[src/rtl/bin_search_sched_pkg.sv]
// Purpose : shared types and defaults for the binary-search scheduler slice.
// Contents: scheduler state enum, default key/index widths, default watchdog
//           length and the watchdog timer width helper.
package bin_search_pkg;

  typedef enum logic [1:0] {
    IDLE  = 2'd0,
    ISSUE = 2'd1,
    WAIT  = 2'd2,
    RESP  = 2'd3
  } state_t;

  localparam int unsigned KEY_W_DEF   = 8;
  localparam int unsigned ADDR_W_DEF  = 5;
  localparam int unsigned TIMEOUT_DEF = 15;

  // Timer must be able to hold TIMEOUT itself (it counts through TIMEOUT-1).
  function automatic int unsigned timer_width(input int unsigned timeout);
    return $clog2(timeout + 1);
  endfunction

endpackage

[src/rtl/bin_search_sched_if.sv]
// Purpose : requester-side bus between the front-ends and the scheduler.
// Signals : req   - per-requester request level, held until ack
//           key   - packed keys, requester i at [i*KEY_W +: KEY_W]
//           ack   - one-cycle response strobe to the owning requester
//           rsp_found / rsp_index / rsp_timeout - registered result
// Modports: master = requesters, slave = scheduler.
interface bin_search_sched_if #(
  parameter int unsigned NREQ   = 2,
  parameter int unsigned KEY_W  = 8,
  parameter int unsigned ADDR_W = 5
) ();

  logic [NREQ-1:0]       req;
  logic [NREQ*KEY_W-1:0] key;
  logic [NREQ-1:0]       ack;
  logic                  rsp_found;
  logic [ADDR_W-1:0]     rsp_index;
  logic                  rsp_timeout;

  modport master (
    output req, key,
    input  ack, rsp_found, rsp_index, rsp_timeout
  );

  modport slave (
    input  req, key,
    output ack, rsp_found, rsp_index, rsp_timeout
  );

endinterface

[src/rtl/bin_search_sched_rr_arbiter.sv]
// Purpose : combinational round-robin picker.
// Ports   : req         - request vector
//           pointer     - index searched first; search wraps upward
//           grant_valid - at least one request present
//           grant_idx   - first set request at or after pointer
module rr_arbiter #(
  parameter int unsigned NREQ  = 2,
  parameter int unsigned PTR_W = 1
) (
  input  logic [NREQ-1:0]  req,
  input  logic [PTR_W-1:0] pointer,
  output logic             grant_valid,
  output logic [PTR_W-1:0] grant_idx
);

  always_comb begin
    int unsigned w_j;
    grant_valid = 1'b0;
    grant_idx   = '0;
    w_j         = 0;
    for (int unsigned k = 0; k < NREQ; k++) begin
      w_j = (32'(pointer) + k) % NREQ;
      if (!grant_valid && req[w_j]) begin
        grant_valid = 1'b1;
        grant_idx   = PTR_W'(w_j);
      end
    end
  end

endmodule

[src/rtl/bin_search_sched.sv]
// Purpose : shares one binary-search engine among NREQ requesters. A pending
//           request is picked round-robin, its key latched and the engine
//           started; the result (or a watchdog timeout) is returned to the
//           owner together with a one-cycle ack.
// Ports   : clk, reset (async, active-low)
//           bus        - requester bus (slave modport of bin_search_sched_if)
//           busy       - scheduler not in IDLE
//           eng_start  - engine start level (ISSUE and WAIT)
//           eng_key    - latched key presented to the engine
//           eng_done / eng_found / eng_index - engine result, sampled in WAIT
module bin_search_sched
  import bin_search_pkg::*;
#(
  parameter int unsigned NREQ    = 2,
  parameter int unsigned KEY_W   = KEY_W_DEF,
  parameter int unsigned ADDR_W  = ADDR_W_DEF,
  parameter int unsigned TIMEOUT = TIMEOUT_DEF
) (
  input  logic              clk,
  input  logic              reset,
  bin_search_sched_if.slave bus,
  output logic              busy,
  output logic              eng_start,
  output logic [KEY_W-1:0]  eng_key,
  input  logic              eng_done,
  input  logic              eng_found,
  input  logic [ADDR_W-1:0] eng_index
);

  localparam int unsigned TMR_W = timer_width(TIMEOUT);
  localparam int unsigned PTR_W = (NREQ > 1) ? $clog2(NREQ) : 1;

  state_t             r_state, w_state_nxt;
  logic [PTR_W-1:0]   r_ptr;
  logic [PTR_W-1:0]   r_owner;
  logic [TMR_W-1:0]   r_timer;
  logic [KEY_W-1:0]   r_eng_key;
  logic               r_rsp_found;
  logic [ADDR_W-1:0]  r_rsp_index;
  logic               r_rsp_timeout;

  logic               w_grant_valid;
  logic [PTR_W-1:0]   w_grant_idx;
  logic               w_tmo;
  logic [NREQ-1:0]    w_ack;
  logic [PTR_W-1:0]   w_ptr_nxt;

  rr_arbiter #(
    .NREQ  (NREQ),
    .PTR_W (PTR_W)
  ) u_arb (
    .req         (bus.req),
    .pointer     (r_ptr),
    .grant_valid (w_grant_valid),
    .grant_idx   (w_grant_idx)
  );

  assign w_tmo     = (r_timer == TMR_W'(TIMEOUT - 1));
  assign w_ptr_nxt = PTR_W'((32'(r_owner) + 1) % NREQ);

  // State register
  always_ff @(posedge clk or negedge reset) begin
    if (!reset) r_state <= IDLE;
    else        r_state <= w_state_nxt;
  end

  // Next-state logic; eng_done wins over a coincident watchdog expiry.
  always_comb begin
    w_state_nxt = r_state;
    unique case (r_state)
      IDLE:  if (w_grant_valid) w_state_nxt = ISSUE;
      ISSUE: w_state_nxt = WAIT;
      WAIT:  if (eng_done || w_tmo) w_state_nxt = RESP;
      RESP:  w_state_nxt = IDLE;
      default: w_state_nxt = IDLE;
    endcase
  end

  // Datapath: owner/key latches, watchdog timer, result registers, pointer.
  always_ff @(posedge clk or negedge reset) begin
    if (!reset) begin
      r_ptr         <= '0;
      r_owner       <= '0;
      r_timer       <= '0;
      r_eng_key     <= '0;
      r_rsp_found   <= 1'b0;
      r_rsp_index   <= '0;
      r_rsp_timeout <= 1'b0;
    end else begin
      unique case (r_state)
        IDLE: begin
          if (w_grant_valid) begin
            r_owner   <= w_grant_idx;
            r_eng_key <= bus.key[32'(w_grant_idx)*KEY_W +: KEY_W];
          end
        end
        ISSUE: r_timer <= '0;
        WAIT: begin
          r_timer <= r_timer + TMR_W'(1);
          if (eng_done) begin
            r_rsp_found   <= eng_found;
            r_rsp_index   <= eng_found ? eng_index : '0;
            r_rsp_timeout <= 1'b0;
          end else if (w_tmo) begin
            r_rsp_found   <= 1'b0;
            r_rsp_index   <= '0;
            r_rsp_timeout <= 1'b1;
          end
        end
        RESP: r_ptr <= w_ptr_nxt;
        default: ;
      endcase
    end
  end

  // Decoded from state so that reset removes ack and eng_start immediately.
  always_comb begin
    w_ack = '0;
    if (r_state == RESP) w_ack[r_owner] = 1'b1;
  end

  assign busy            = (r_state != IDLE);
  assign eng_start       = (r_state == ISSUE) || (r_state == WAIT);
  assign eng_key         = r_eng_key;
  assign bus.ack         = w_ack;
  assign bus.rsp_found   = r_rsp_found;
  assign bus.rsp_index   = r_rsp_index;
  assign bus.rsp_timeout = r_rsp_timeout;

endmodule

[src/flat_wrapper.sv]
// flat-port wrapper written by rule: the top's interface ports become plain ports
module bin_search_sched_flat import bin_search_pkg::*;
#(
  parameter int unsigned NREQ    = 2,
  parameter int unsigned KEY_W   = KEY_W_DEF,
  parameter int unsigned ADDR_W  = ADDR_W_DEF,
  parameter int unsigned TIMEOUT = TIMEOUT_DEF
)
  (clk, reset, busy, eng_start, eng_key, eng_done, eng_found, eng_index, bus_req, bus_key, bus_ack, bus_rsp_found, bus_rsp_index, bus_rsp_timeout);
  bin_search_sched_if #(.NREQ(NREQ), .KEY_W(KEY_W), .ADDR_W(ADDR_W)) bus_i ();
  input  logic clk;
  input  logic reset;
  output logic busy;
  output logic eng_start;
  output logic [KEY_W-1:0] eng_key;
  input  logic eng_done;
  input  logic eng_found;
  input  logic [ADDR_W-1:0] eng_index;
  input wire logic [$bits(bus_i.req)-1:0] bus_req;
  input wire logic [$bits(bus_i.key)-1:0] bus_key;
  output wire logic [$bits(bus_i.ack)-1:0] bus_ack;
  output wire logic [$bits(bus_i.rsp_found)-1:0] bus_rsp_found;
  output wire logic [$bits(bus_i.rsp_index)-1:0] bus_rsp_index;
  output wire logic [$bits(bus_i.rsp_timeout)-1:0] bus_rsp_timeout;
  assign bus_i.req = bus_req;
  assign bus_i.key = bus_key;
  assign bus_ack = bus_i.ack;
  assign bus_rsp_found = bus_i.rsp_found;
  assign bus_rsp_index = bus_i.rsp_index;
  assign bus_rsp_timeout = bus_i.rsp_timeout;
  bin_search_sched #(.NREQ(NREQ), .KEY_W(KEY_W), .ADDR_W(ADDR_W), .TIMEOUT(TIMEOUT)) u_core (.clk(clk), .reset(reset), .bus(bus_i), .busy(busy), .eng_start(eng_start), .eng_key(eng_key), .eng_done(eng_done), .eng_found(eng_found), .eng_index(eng_index));
endmodule
[config.mk]
export PLATFORM = asap7
export DESIGN_NAME = bin_search_sched_flat
export DESIGN_NICKNAME = d
export VERILOG_FILES = /design/src/rtl/bin_search_sched_pkg.sv /design/src/rtl/bin_search_sched_if.sv /design/src/rtl/bin_search_sched_rr_arbiter.sv /design/src/rtl/bin_search_sched.sv /design/src/flat_wrapper.sv
export SDC_FILE = /design/constraint.sdc
export NUM_CORES = 1
export LEC_CHECK = 0
export ABC_CLOCK_PERIOD_IN_PS = 365
export BUFFER_PORTS_ARGS = -buffer_cell BUFx4_ASAP7_75t_R
export CORE_MARGIN = 2
export CORE_UTILIZATION = 44
export CORNER = WC
export DETAILED_ROUTE_END_ITERATION = 7
export GPL_TIMING_DRIVEN = 0
export PLACE_DENSITY = 0.72
export SLEW_MARGIN = 30
export SYNTH_ARGS = -nofsm -noshare
export SYNTH_HDL_FRONTEND = slang
export SYNTH_HIERARCHICAL = 1
export SYNTH_MINIMUM_KEEP_SIZE = 0
export SYNTH_SLANG_ARGS = --single-unit
[constraint.sdc]
# times in ps, capacitances in fF
create_clock -name clk -period 365 [get_ports clk]
set_input_delay 0 -clock clk [delete_from_list [all_inputs] [get_ports clk]]
set_output_delay 0 -clock clk [all_outputs]
set_load 1 [all_outputs]
# Word-level counts from Yosys, hierarchy flattened
# Cells that the tools add are included.
[word_totals] reg_bits=23 latch_bits=0 ram_bits=0 mem_bits_ro=0 in_bits=27 output_inout_bits=19 elab_cells=56 mem_count=0
[op_classes] add_sub_neg=3 multipliers=0 div=0 order_cmp=4 eq_ne=6 n_shift=1 mux=22 bitwise=0 n_reduce_logical=12
[ops] operator="16-bit by 5-bit indexed part select with 8-bit output" count=1
[ops] operator="5-bit 2-to-1 mux" count=3
[ops] operator="1-bit 2-to-1 mux" count=13
[ops] operator="2-bit case mux with 4 select lines" count=1
[ops] operator="4-bit case mux with 2 select lines" count=1
[ops] operator="1-bit by 2-bit less-than comparator with 1-bit output (second input constant)" count=3
[ops] operator="2-bit 2-to-1 mux" count=3
[ops] operator="2-bit AND reduction" count=3
[ops] operator="2-bit nonzero test" count=3
[ops] operator="4-bit by 1-bit adder with 4-bit output (second input constant)" count=1
[ops] operator="2-bit equality test (second input constant)" count=2
[ops] operator="4-bit equality test (second input constant)" count=1
[ops] operator="1-bit adder (second input constant)" count=2
[ops] operator="2-bit by 1-bit equality test with 1-bit output (second input constant)" count=1
[ops] operator="1-bit logical AND" count=2
[ops] operator="2-bit logical NOT" count=1
[ops] operator="1-bit logical OR" count=2
[ops] operator="2-bit by 1-bit inequality test with 1-bit output (second input constant)" count=1
[ops] operator="2-bit inequality test (second input constant)" count=1
[ops] operator="1-bit demux with 1-bit select" count=1
[ops] operator="1-bit greater-or-equal comparator (second input constant)" count=1
[ops] operator="1-bit logical NOT" count=1

# Longest topological paths before layout
# Gate-level depths: netlist of the first run.
[logic_depth] ltp_word=8 ltp_mapped=7 ltp_nobuf=5

# Cells and area by module
# The synthesis of the first run kept the hierarchy.
[modules_own_cells] module="bin_search_sched" n_inst=1 cells_each=127 area_each_um2=17.656
[modules_own_cells] module="rr_arbiter" n_inst=1 cells_each=3 area_each_um2=0.262

# Worst setup path before layout of the first run
# Ideal clock, no wire load.
[synth_path] path_kind="flip-flop to flip-flop" from="reg u_core.r_ptr" to="reg u_core.r_eng_key[6] (netlist: u_core/eng_key[6])" t_arrival_ps=300.4 required_time_ps=327.4 path_slack_ps=27.0 stages_incl_launch_ff=8 synth_period_minus_slack_ps=338.0 path_cell_list="DFFASRHQNx1 > INVx1 > OA21x2 > BUFx3 > BUFx3 > NAND2x1 > OA211x2 > AOI21x1"
[synth_via] elab_chain_len=7
[synth_lines] element="start: declaration" line="bin_search_sched.sv:34" rtl="logic [PTR_W-1:0] r_ptr;"
[synth_lines] element="start signal: assignment" line="bin_search_sched.sv:110" rtl="RESP: r_ptr <= w_ptr_nxt;"
[synth_lines] element="1-bit 2-to-1 mux (not written as such) (2 in series)" line="bin_search_sched_rr_arbiter.sv:23" rtl="if (!grant_valid && req[w_j]) begin"
[synth_lines] element="1-bit 2-to-1 mux" line="bin_search_sched_rr_arbiter.sv:23"
[synth_lines] element="1-bit logical NOT" line="bin_search_sched_rr_arbiter.sv:23"
[synth_lines] element="1-bit logical AND" line="bin_search_sched_rr_arbiter.sv:23"
[synth_lines] element="1-bit 2-to-1 mux *" line="bin_search_sched_rr_arbiter.sv:23"
[synth_lines] element="via u_core.w_grant_idx" line="bin_search_sched.sv:43" rtl="logic [PTR_W-1:0] w_grant_idx;"
[synth_lines] element="16-bit by 5-bit indexed part select with 8-bit output *" line="bin_search_sched.sv:94" rtl="r_eng_key <= bus.key[32'(w_grant_idx)*KEY_W +: KEY_W];"
[synth_lines] element="end signal: assignment" line="bin_search_sched.sv:94"
[synth_lines] element="end: declaration" line="bin_search_sched.sv:37" rtl="logic [KEY_W-1:0] r_eng_key;"
# The timed path passes the listed nets; every way through them passes the cells marked *. The select of a mux whose other input is x is not followed.
# A chain may end at the register's enable or synchronous reset.

# Final worst setup path of the first run
# Ends and elaborated chain as after synthesis.

==> results of run 1 <==
==> flip-flops by register name, summed over array words and instances, names as in the netlist <==
signal and flops:
u_core/eng_key 8, u_core/bus.rsp_index 5, u_core/r_timer 4, u_core/r_state 2
u_core/bus.rsp_found 1, u_core/bus.rsp_timeout 1, u_core/r_owner 1, u_core/r_ptr 1
==> where the power goes <==
| group | switching [W] | leakage, nW | internal, W | total (W) |
|---|---|---|---|---|
| Clock | 0.0000163 | 3.77 | 0.00000871 | 0.0000250 |
| Sequential | 0.0000199 | 54.5 | 0.0000975 | 0.000117 |
| Combinational | 0.0000785 | 223 | 0.000114 | 0.000193 |
| Total | 0.000115 | 281 | 0.000220 | 0.000335 |
==> worst max path at each step <==
| stage | from | endpoint | slack, ps | cells past startpoint |
|---|---|---|---|---|
| after floorplan | u_core/r_ptr | u_core/eng_key[6] | 27 | 7 |
| after global placement | u_core/r_ptr | u_core/eng_key[6] | 12 | 7 |
| after detailed placement | u_core/r_ptr | u_core/eng_key[6] | 4 | 7 |
| after CTS | u_core/r_ptr | u_core/eng_key[6] | 0.5 | 7 |
| after global routing | u_core/r_ptr | u_core/eng_key[6] | 3 | 7 |
| final | u_core/r_ptr | u_core/eng_key[6] | 12 | 7 |
==> repair_timing <==
item | CTS | global route
endpoints found under the hold margin | 37 | 0
endpoints found under the setup margin | 3 | 8
gates resized for setup | 0 | 3
setup buffers | 1 | 1
hold buffers | 31 | 0
cloned | 0 | 0
==> stage by stage <==
step / std cells / util / worst slack (ps) / cell area [um2] / hold WS (ps)
6_report: 280 / 0.7042 / 12.06 / 27.63 / 3.147
5_1_grt: 280 / 0.7042 / 2.880 / 27.63 / 2.338
4_1_cts: 279 / 0.6994 / 0.5196 / 27.44 / 2.111
3_5_place_dp: 243 / 0.6325 / 3.889 / 24.82 / 21.89
3_3_place_gp: 243 / 0.6325 / 11.85 / 24.82 / 20.92
2_1_floorplan: 152 / - / 27.02 / 18.88 / -28.25
==> cell families (layout without fill, tap and decap cells) <==
kind of cell	count (synthesis)	in the layout	synth area share
buf+inv	40	122	0.1164
compound gates	34	34	0.2181
simple gates	29	29	0.1497
flops	23	23	0.4866
xor+xnor	3	3	0.02685
other cells	1	23	0.002441
==> layout by cell type (no fill, tap or decap) <==
| cell | Yosys | final |
|---|---|---|
| AND2x2 | 1 | 1 |
| AND3x1 | 4 | 4 |
| AND3x2 | 1 | 1 |
| AND4x1 | 1 | 1 |
| AO21x1 | 6 | 6 |
| AO22x2 | 5 | 5 |
| AO32x1 | 1 | 1 |
| AOI21x1 | 9 | 9 |
| BUFx2 | 3 | 40 |
| BUFx3 | 3 | 1 |
| BUFx4 | 0 | 45 |
| BUFx6f | 1 | 3 |
| DFFASRHQNx1 | 23 | 23 |
| INVx1 | 32 | 32 |
| INVx2 | 1 | 1 |
| NAND2x1 | 12 | 12 |
| NOR2x1 | 2 | 2 |
| OA211x2 | 9 | 9 |
| OA21x2 | 2 | 2 |
| OAI21x1 | 2 | 2 |
| OR2x2 | 1 | 1 |
| OR2x4 | 1 | 1 |
| OR3x1 | 2 | 2 |
| OR4x1 | 2 | 2 |
| OR4x2 | 2 | 2 |
| TIEHIx1 | 1 | 23 |
| XNOR2x2 | 1 | 1 |
| XOR2x2 | 2 | 2 |
==> layout make-up <==
| class | count | share of cell area |
|---|---|---|
| Inverter | 33 | 0.05277 |
| Clock buffer | 4 | 0.01055 |
| Timing Repair Buffer | 78 | 0.2533 |
| Multi-Input combinational cell | 66 | 0.2559 |
| Buffer | 7 | 0.02691 |
| Tap cell | 46 | 0.04855 |
| Sequential cell | 23 | 0.3156 |
| Tie cell | 23 | 0.03641 |
==> per-layer routing <==
layer / track usage / part of all wire / vias to the layer above
M1: - / - / 600
M2: 0.09514 / 0.33 / 803
M4: 0.01956 / 0.079 / 28
M5: 0.02051 / 0.054 / 0
M3: 0.09997 / 0.53 / 98
M6: 0 / 0 / 0
M7: 0 / 0 / -
==> worst min-delay path, stage by stage <==
cell and delay, ps:
BUFx4 34, AND4x1 38, AO21x1 33
==> Implementation_results.wiki, run 1 <==
{| class="wikitable"
! Metric !! Value
|-
| Run status || finished clean
|-
| Cell types occupying the most area after synthesis || DFFASRHQNx1 (49%), INVx1 (7.8%), AOI21x1 (5.9%)
|-
| Number of instances in the synthesized netlist || 130
|-
| Count of endpoints failing setup in the final report || 0
|-
| Clock tree from TritonCTS || built
|-
| Placer Congestion || 0.5272
|-
| Number of register bits inferred by synthesis || 23
|-
| Data arrival time at the worst-slack endpoint || around 400 ps
|-
| Pin count of the biggest net entering global routing || 24
|-
| Period minus WS final || 352.9 ps
|-
| Clock slew at reported path FFs || between 50 and 60 ps
|-
| Share of final-layout standard cells stronger than drive strength 1 || 0.4915
|-
| Inserted Clock Buffers || 3
|-
| Worst endpoint required time || 412 ps
|-
| Die Area || 107.8 um2
|-
| Most repeated cell in the gate-level netlist after synthesis || INVx1
|-
| Endpoint of the most critical register-to-register path || u_core/eng_key[6]
|-
| Number of inserted filler cells in the final layout || around 220
|-
| Die height || 10.38 um
|-
| TritonRoute pass-1 iters || 2
|-
| Placeable Area || 39.23 um2
|-
| Area used by sequential logic in the layout || 8.719 um2
|-
| Final Hold Vio Count || 0
|-
| Part of the cycle the worst path needs || 0.9670
|-
| DR vias/cell || 5.461
|-
| Setup CP Type || flip-flop to flip-flop
|-
| Cell variety after synth || 27
|-
| Slew margin rel. || 0.5281
|-
| Slowest cell delay on critical path || 96 ps
|-
| Category of the worst setup path capture point || flip-flop
|-
| Combined buffer and inverter count along the critical path || 3
|-
| Top cell type's share of synthesized area || 0.4866
|-
| Commonest cells post-synth || INVx1 (32), DFFASRHQNx1 (23), NAND2x1 (12)
|-
| Number of DRC markers after the initial detailed-route iteration || 28
|-
| Critical path's slowest cell || DFFASRHQNx1
|-
| Worst Hold End || u_core/bus.rsp_found
|-
| Max Fanout on Critical Path || 10
|-
| Number of instances on the worst hold path || 3
|-
| Share of flip-flops with an asynchronous set or reset || 1.000
|-
| Vias in the first global route || around 1400
|-
| Signed area change from the synthesized netlist to the final layout || 54.19%
|-
| Power density over cell area || roughly 12000 nW/um2
|-
| Max Slew Vio Count || 0
|-
| Die width || between 10 and 15 um
|-
| Reg-to-reg critical path startpoint || u_core/r_ptr
|-
| Final net count || about 260
|-
| Cells along the critical path || INVx1 -> OA21x2 -> BUFx3 -> BUFx6f -> NAND2x1 -> OA211x2 -> AOI21x1
|-
| Power consumption || ~0.00034 W
|-
| Count of maximum capacitance violations || 0
|-
| Total leakage power || 281.4 nW
|-
| Clk Tree Root Cell || BUFx2
|-
| Number of sinks handled by clock tree synthesis || 23
|-
| RSZ-0062 raised after global routing || no
|-
| Total via count in the routed design || roughly 1500
|-
| WL M2 || 141 um
|-
| FF-to-FF path depth || 7
|-
| Sum of M3 wire segment lengths after detailed routing || ~230 um
|-
| Worst Min Path Start || eng_found
|-
| Worst Max-Slew Pin Slew || 151.0 ps
|-
| Residual antenna-violating net count after detailed routing || 0
|-
| Wire length of the first global-routing pass || between 600 and 700 um
|-
| Register area share after synthesis || 0.4866
|-
| Estimated wirelength of the detail-placed design || ~340 um
|-
| Max H-tree Level || 1
|-
| Setup_tns || 0 ps
|-
| Fmax || 2833 MHz
|-
| Total global routing track utilization || 0.04843
|-
| Maximum clock skew at final layout || ~6.5 ps
|-
| Synth warn || 34
|-
| Class of the most critical hold timing path || input pin to flip-flop
|-
| Critical path launch point type || flip-flop
|-
| Most area-hungry cell type in the Yosys netlist || DFFASRHQNx1
|-
| Flip-flop cell with the highest count after synthesis || DFFASRHQNx1
|-
| Number of buffers inserted by port buffering || 45
|-
| Area taken by multi-input logic gates || 7.071 um2
|-
| Area of the mapped netlist || ~18 um2
|-
| I/O pin cnt || 46
|-
| Setup slack on the worst flop-to-flop path || 12 ps
|-
| Total wire length || ~430 um
|-
| Gr ovfl total || 0
|-
| Diodes inserted || 0
|-
| Initial Utilization || 0.4567
|-
| Buffer levels on the longest clock path || 2
|-
| Maximum vdd drop || 4.431 mV
|-
| Number of design rule violations left after detail routing || 0
|-
| M4 wire length || 34 um
|-
| Standard-cell rows || 23
|-
| Source-to-sink clock delay at the later pin of the worst-skew pair || 69 ps
|-
| Average detailed-routed wire length per instance || between 1.5 and 2 um
|-
| Average size of a mapped cell || 0.1378 um2
|-
| Critical path's top delay family || compound AO/OA/AOI/OAI gates
|}
Power figures use the tool's default switching activity.
==> run 2, diff against run 1 <==
==> constraint.sdc (replaced) <==
# times in ps, capacitances in fF
create_clock -name clk -period 365 [get_ports clk]
set_input_delay 36.5 -clock clk [delete_from_list [all_inputs] [get_ports clk]]
set_output_delay 36.5 -clock clk [all_outputs]
set_load 1 [all_outputs]
==> run 2 against run 1 <==
  * Clock power hardly changed
  * Sequential power hardly changed
  * Sequential share of layout area is 1.8 points higher
  * Total power down 2.6%
==> Implementation_results.wiki, run 2 (same netlist as run 1, synthesis figures left out) <==
{| class="wikitable"
! Metric !! Value
|-
| Run status || finished clean
|-
| Worst-case setup margin in the final layout || 6.606 ps (-5.450 ps)
|-
| Total via count in the routed design || 1444 (-5.6%)
|-
| Vias in the first global route || 1345 (-6.9%)
|-
| I/O pin cnt || 46 (unchanged)
|-
| Die Area || 107.8 um2 (unchanged)
|-
| Worst endpoint required time || 409 ps (-3 ps)
|-
| Standard-cell rows || 23 (unchanged)
|-
| Gr ovfl total || 0 (unchanged)
|-
| Slowest cell delay on critical path || 112 ps (+15 ps)
|-
| Commonest cells after routing, fill and taps aside || BUFx4 (44), INVx1 (32), DFFASRHQNx1 (23), TIEHIx1 (23), BUFx2 (19)
|-
| Max Fanout on Critical Path || 8 (-2)
|-
| Gate power share || 0.563 (-0.012)
|-
| Final net count || 241 (-8.0%)
|-
| Power density over cell area || 12500 nW/um2 (+3.0%)
|-
| Worst Min Path Start || eng_done
|-
| Signed area change from the synthesized netlist to the final layout || 45.81%
|-
| Critical path launch point type || flip-flop
|-
| Number of instances on the worst hold path || 3 (unchanged)
|-
| Sw Pwr || 0.0001127 W (-1.8%)
|-
| Data arrival time at the worst-slack endpoint || 403 ps (+3 ps)
|-
| Placeable Area || 39.23 um2 (unchanged)
|-
| Count of endpoints failing setup in the final report || 0 (unchanged)
|-
| Final non-filler cell area || 26.13 um2 (-5.4%)
|-
| Wire length of the first global-routing pass || 668 um (-3.6%)
|-
| Class of the most critical hold timing path || input pin to flip-flop
|-
| Estimated wirelength of the detail-placed design || 340.8 um (unchanged)
|-
| Share of total power in the clock network || 0.077 (+0.002)
|-
| Worst Hold End || u_core/bus.rsp_timeout
|-
| Number of flip-flops under the largest register name || 8 (unchanged)
|-
| Final Hold Vio Count || 0 (unchanged)
|-
| Number of buffers inserted by port buffering || 45 (unchanged)
|-
| TritonRoute pass-1 iters || 2 (unchanged)
|-
| Endpoint of the most critical register-to-register path || u_core/bus.rsp_index[1]
|-
| Category of the worst setup path capture point || flip-flop
|-
| Slew margin rel. || 0.5229 (-0.005190)
|-
| Number of DRC markers after the initial detailed-route iteration || 56 (+100%)
|-
| Period minus WS final || 358.4 ps (+5.450 ps)
|-
| Max Slew Vio Count || 0 (unchanged)
|-
| Count of maximum capacitance violations || 0 (unchanged)
|-
| Total global routing track utilization || 0.04728 (-0.001150)
|-
| Setup_tns || 0 ps (unchanged)
|-
| Total wire length || 417 um (-2.6%)
|-
| Leading cell type in the layout, fill and taps excluded || BUFx4
|-
| Setup slack on the worst flop-to-flop path || 7 ps (-5 ps)
|-
| Average detailed-routed wire length per instance || 1.610 um (+5.3%)
|-
| Inserted Clock Buffers || 3 (unchanged)
|-
| Cells along the critical path || BUFx2 -> INVx1 -> AND4x2 -> AO22x2
|-
| Worst Max-Slew Pin Slew || 152.7 ps (+1.661 ps)
|-
| Placer Congestion || 0.5272 (unchanged)
|-
| Net switching fraction of the power || 0.3452 (+0.002826)
|-
| Critical path's slowest cell || DFFASRHQNx1
|-
| Number of design rule violations left after detail routing || 0 (unchanged)
|-
| Total leakage power || 263.0 nW (-6.5%)
|-
| Maximum vdd drop || 4.595 mV (+3.7%)
|-
| Max H-tree Level || 1 (unchanged)
|-
| FF-to-FF path depth || 4 (-3)
|-
| Reg-to-reg critical path startpoint || u_core/r_state[1]
|-
| Power consumption || 0.0003265 W (-2.6%)
|-
| DP Area || 24.82 um2 (unchanged)
|-
| DR vias/cell || 5.575 (+2.1%)
|-
| Buffer levels on the longest clock path || 2 (unchanged)
|-
| Clock slew at reported path FFs || 58 ps (+2 ps)
|-
| Maximum clock skew at final layout || 7.309 ps (+0.7901 ps)
|-
| Placement Setup Slack || 3.889 ps (unchanged)
|-
| Die width || 10.38 um (unchanged)
|-
| Share of final-layout standard cells stronger than drive strength 1 || 0.4460 (-0.04544)
|-
| Share of total power in sequential cells || 0.360 (+0.009)
|-
| Clock tree from TritonCTS || built
|-
| Number of sinks handled by clock tree synthesis || 23 (unchanged)
|-
| Residual antenna-violating net count after detailed routing || 0 (unchanged)
|-
| Setup CP Type || flip-flop to flip-flop
|-
| Initial Utilization || 0.4567 (unchanged)
|-
| Fmax || 2790 MHz (-1.5%)
|-
| Number of inserted filler cells in the final layout || 233 (+5.0%)
|-
| Part of the cycle the worst path needs || 0.9819 (+0.01493)
|-
| Diodes inserted || 0 (unchanged)
|-
| Clk Tree Root Cell || BUFx2
|-
| Die height || 10.38 um (unchanged)
|-
| Source-to-sink clock delay at the later pin of the worst-skew pair || 70 ps (about the same)
|-
| Pin count of the biggest net entering global routing || 24 (unchanged)
|-
| Internal power || 0.0002135 W (-3.0%)
|}
[run 2: cell types whose count changed in the layout (fill, tap and decap cells not counted)]
cell	before	now
AND4x2	0	1
BUFx4	45	44
BUFx2	40	19
BUFx4f	0	1
AND4x1	1	0
[run 2: how the worst max path moves through the flow]
stage / cells past startpoint / slack (ps) / startpoint / to
3_5_place_dp: 7 / 4 / u_core/r_ptr / u_core/eng_key[6]
4_1_cts: 7 / 0.5 / u_core/r_ptr / u_core/eng_key[6]
3_3_place_gp: 7 / 12 / u_core/r_ptr / u_core/eng_key[6]
6_report: 4 / 7 / u_core/r_state[1] / u_core/bus.rsp_index[1]
2_1_floorplan: 7 / 27 / u_core/r_ptr / u_core/eng_key[6]
5_1_grt: 4 / -4 / u_core/r_state[0] / bus_ack[1]
[run 2: repair_timing]
item | in CTS | in global routing
setup endpoints to repair | 3 | 3
endpoints found under the hold margin | 28 | 0
setup buffers | 3 | 3
pin swaps | 0 | 1
gates resized for setup | 3 | 2
hold buffers | 7 | 0
[run 2: worst max-delay path, delay by kind of cell (launching register included)]
family | cells | cell delay (ps)
AO/OA/AOI/OAI | 1 | 38
AND/OR/NAND/NOR | 1 | 84
flip-flops | 1 | 112
buffers and inverters | 2 | 97
[run 2: metal layers]
layer / vias to the layer above / wire length [um] / GRT usage
M3: 92 / 219 / 0.09631
M1: 558 / - / -
M7: - / 0 / 0
M2: 766 / 139 / 0.09292
M4: 28 / 33 / 0.01956
M6: 0 / 0 / 0
M5: 0 / 25 / 0.02127
[run 2: layout make-up]
class	instances	area (um2)	share of cell area
plain buffers	6	0.6707	0.02567
clock buffers	4	0.2916	0.01116
inverters	33	1.458	0.05580
multi-input cells	66	7.086	0.2712
flip-flops and latches	23	8.719	0.3337
well taps	46	1.341	0.05134
tie cells	23	1.006	0.03850
repair buffers	58	5.555	0.2126
[run 2: power by group through the flow]
stage,Combinational (W),Sequential (W),Clock (W)
finish,0.000184,0.000117,0.0000252
global route,0.000195,0.000119,0.0000270
CTS,0.000184,0.000117,0.0000255
detailed placement,0.000173,0.000121,0
global placement,0.000170,0.000120,0
floorplan,0.000110,0.000118,0
[run 2: metrics by stage]
step                std cells  hold WS [ps]    util
floorplan                 152         8.252       -
global route              259         12.08  0.6659
CTS                       257         12.78  0.6618
detailed placement        243         58.39  0.6325
finish                    259         12.18  0.6659
global placement          243         57.42  0.6325
==> run 3, diff against run 2 <==
==> constraint.sdc (replaced) <==
# times in ps, capacitances in fF
create_clock -name clk -period 365 [get_ports clk]
set_input_delay 18.25 -clock clk [delete_from_list [all_inputs] [get_ports clk]]
set_output_delay 18.25 -clock clk [all_outputs]
set_load 1 [all_outputs]
==> run 3 against run 2 <==
  * Routed wire length shrank 1.9%
  * Clock skew shrank 0.64 ps
  * Critical path type is now flip-flop to output pin
  * Sequential share of layout area grew 0.28 points
  * Highest routed layer unchanged
  * Setup slack gained 9.9 ps
  * Core utilization shrank 0.56 points
  * Total power shrank 1.5%
  * First-iteration DRC count shrank 14%
  * Sequential cell count is the same
  * Register-to-register slack gained 12 ps
  * Largest power group unchanged
==> Implementation_results.wiki, run 3 (same netlist as run 1, synthesis figures left out) <==
{| class="wikitable"
! Metric !! Value
|-
| Worst Min Path Start || eng_index[2]
|-
| Wire length of the first global-routing pass || 666 um (-0.30%)
|-
| Placer Congestion || 0.5272 (unchanged)
|-
| Slowest cell delay on critical path || 113 ps (about the same)
|-
| Count of endpoints failing setup in the final report || 0 (unchanged)
|-
| Number of inserted filler cells in the final layout || 228 (-2.1%)
|-
| Internal power || 0.0002101 W (-1.6%)
|-
| Worst-case setup margin in the final layout || 16.55 ps (+9.941 ps)
|-
| Initial Utilization || 0.4567 (unchanged)
|-
| Gate power share || 0.558 (-0.005)
|-
| Die width || 10.38 um (unchanged)
|-
| Fmax || 2870 MHz (+2.9%)
|-
| Total wire length || 409 um (-1.9%)
|-
| Combined buffer and inverter count along the critical path || 3 (+1)
|-
| Residual antenna-violating net count after detailed routing || 0 (unchanged)
|-
| Die height || 10.38 um (unchanged)
|-
| Maximum clock skew at final layout || 6.668 ps (-0.6408 ps)
|-
| Reg-to-reg critical path startpoint || u_core/r_state[1]
|-
| Vias in the first global route || 1352 (+0.52%)
|-
| Share of total power in sequential cells || 0.364 (+0.004)
|-
| Signed area change from the synthesized netlist to the final layout || 44.59%
|-
| RSZ-0062 raised after global routing || no
|-
| Die Area || 107.8 um2 (unchanged)
|-
| Setup CP Type || flip-flop to output pin
|-
| Clock slew at reported path FFs || 56 ps (-2 ps)
|-
| DR vias/cell || 5.556 (-0.34%)
|-
| Estimated wirelength of the detail-placed design || 340.8 um (unchanged)
|-
| I/O pin cnt || 46 (unchanged)
|-
| Final net count || 239 (-0.83%)
|-
| Net switching fraction of the power || 0.3456 (+0.0003959)
|-
| Cells along the critical path || BUFx6f -> OR3x1 -> INVx1 -> BUFx4
|-
| Number of sinks handled by clock tree synthesis || 23 (unchanged)
|-
| Number of DRC markers after the initial detailed-route iteration || 48 (-14%)
|-
| Critical path's top delay family || flip-flops
|-
| Power density over cell area || 12410 nW/um2 (-0.69%)
|-
| Number of design rule violations left after detail routing || 0 (unchanged)
|-
| Pin count of the biggest net entering global routing || 24 (unchanged)
|-
| Commonest cells after routing, fill and taps aside || BUFx4 (45), INVx1 (32), DFFASRHQNx1 (23), TIEHIx1 (23), BUFx2 (16)
|-
| Gr ovfl total || 0 (unchanged)
|-
| Non-filler instance count after layout || 257 (-0.77%)
|-
| Setup_tns || 0 ps (unchanged)
|-
| Final Hold Vio Count || 0 (unchanged)
|-
| Slew margin rel. || 0.5234 (about the same)
|-
| Class of the most critical hold timing path || input pin to flip-flop
|-
| Number of buffers inserted by port buffering || 45 (unchanged)
|-
| Max Slew Vio Count || 0 (unchanged)
|-
| Share of final-layout standard cells stronger than drive strength 1 || 0.4360 (-0.009990)
|-
| Period minus WS final || 348.5 ps (-9.941 ps)
|-
| Worst endpoint required time || 347 ps (-62 ps)
|-
| TritonRoute pass-1 iters || 2 (unchanged)
|-
| Max Fanout on Critical Path || 10 (+2)
|-
| Placeable Area || 39.23 um2 (unchanged)
|-
| Diodes inserted || 0 (unchanged)
|-
| Max H-tree Level || 1 (unchanged)
|-
| Area used by sequential logic in the layout || 8.719 um2 (unchanged)
|-
| Power consumption || 0.0003215 W (-1.5%)
|-
| Average detailed-routed wire length per instance || 1.591 um (-1.2%)
|-
| Leading cell type in the layout, fill and taps excluded || BUFx4
|-
| Sw Pwr || 0.0001111 W (-1.4%)
|-
| Part of the cycle the worst path needs || 0.9547 (-0.02723)
|-
| Clock tree from TritonCTS || built
|-
| Critical path launch point type || flip-flop
|-
| Number of placed instances with taps included || 243 (unchanged)
|-
| CP startpoint || u_core/r_state[0]
|-
| Inserted Clock Buffers || 3 (unchanged)
|-
| Number of flip-flops under the largest register name || 8 (unchanged)
|-
| Share of total power in the clock network || 0.078 (about the same)
|-
| Worst Max-Slew Pin Slew || 152.5 ps (-0.1540 ps)
|-
| Clk Tree Root Cell || BUFx2
|-
| Data arrival time at the worst-slack endpoint || 330 ps (-72 ps)
|-
| Category of the worst setup path capture point || output pin
|-
| Area taken by multi-input logic gates || 7.071 um2 (-0.21%)
|-
| Critical path's slowest cell || DFFASRHQNx1
|-
| Placement Setup Slack || 3.889 ps (unchanged)
|-
| Maximum vdd drop || 4.483 mV (-2.4%)
|-
| Total global routing track utilization || 0.04715 (-0.0001285)
|-
| Standard-cell rows || 23 (unchanged)
|-
| Buffer levels on the longest clock path || 2 (unchanged)
|-
| Total via count in the routed design || 1428 (-1.1%)
|-
| Count of maximum capacitance violations || 0 (unchanged)
|-
| Source-to-sink clock delay at the later pin of the worst-skew pair || 69 ps (about the same)
|-
| Total leakage power || 258.7 nW (-1.6%)
|-
| Run status || finished clean
|}
run 3: changes by cell type in the layout (fill, tap and decap cells not counted):
| cell | delta |
|---|---|
| AND4x2 | -1 |
| BUFx6f | -1 |
| BUFx3 | +2 |
| BUFx4 | +1 |
| BUFx2 | -3 |
| BUFx4f | -1 |
| AND4x1 | +1 |
run 3: worst register-to-register path, stage by stage, from the launching register on:
cell         delay, ps
DFFASRHQNx1        105
BUFx3               38
BUFx2               31
OR4x2               65
OAI21x1             14
AO32x1              41
BUFx2               27
run 3: stage by stage:
step / hold WS [ps] / utilization / cell area (um2)
after floorplan: -9.998 / - / 18.88
after global placement: 39.17 / 0.6325 / 24.82
after detailed placement: 40.14 / 0.6325 / 24.82
after CTS: 4.430 / 0.6607 / 25.92
after global routing: 1.442 / 0.6603 / 25.91
final: 5.361 / 0.6603 / 25.91
run 3: routing by layer:
metal	part of all wire	up-vias	track usage	wire length (um)
M3	0.53	90	0.09631	217
M6	0	0	0	0
M5	0.061	0	0.02127	25
M4	0.076	28	0.01920	31
M2	0.33	756	0.09260	135
M7	0	-	0	0
M1	-	554	-	-
run 3: power groups by stage:
stage               clock network [W]  logic [W]  registers [W]
floorplan                           0   0.000110       0.000118
global route                0.0000270   0.000190       0.000119
detailed placement                  0   0.000173       0.000121
global placement                    0   0.000170       0.000120
finish                      0.0000250   0.000179       0.000117
CTS                         0.0000255   0.000182       0.000117
run 3: cell type report:
| class | instances | area share |
|---|---|---|
| tie | 23 | 0.03883 |
| tap | 46 | 0.05177 |
| multi-input combinational | 66 | 0.2729 |
| clock buffer | 4 | 0.01125 |
| buffer | 6 | 0.02364 |
| inverter | 33 | 0.05627 |
| sequential | 23 | 0.3365 |
| timing repair buffer | 56 | 0.2088 |
run 3: path summary, 6_finish.rpt:
kind / endpoint / cells after the start / slack (ps)
max: bus_ack[1] / 4 / 17
min: u_core/bus.rsp_index[2] / 3 / 5
max reg2reg: u_core/r_timer[2] / 6 / 19
min reg2reg: u_core/eng_key[4] / 1 / 82
max in group asynchronous: u_core/r_timer[2] / 3 / 308
min in group asynchronous: u_core/eng_key[5] / 3 / 16
run 3: repair_timing:
action,CTS,global route
setup buffers,3,0
hold endpoints to repair,29,0
hold buffers,8,0
setup endpoints to repair,3,3
gates resized for setup,0,2
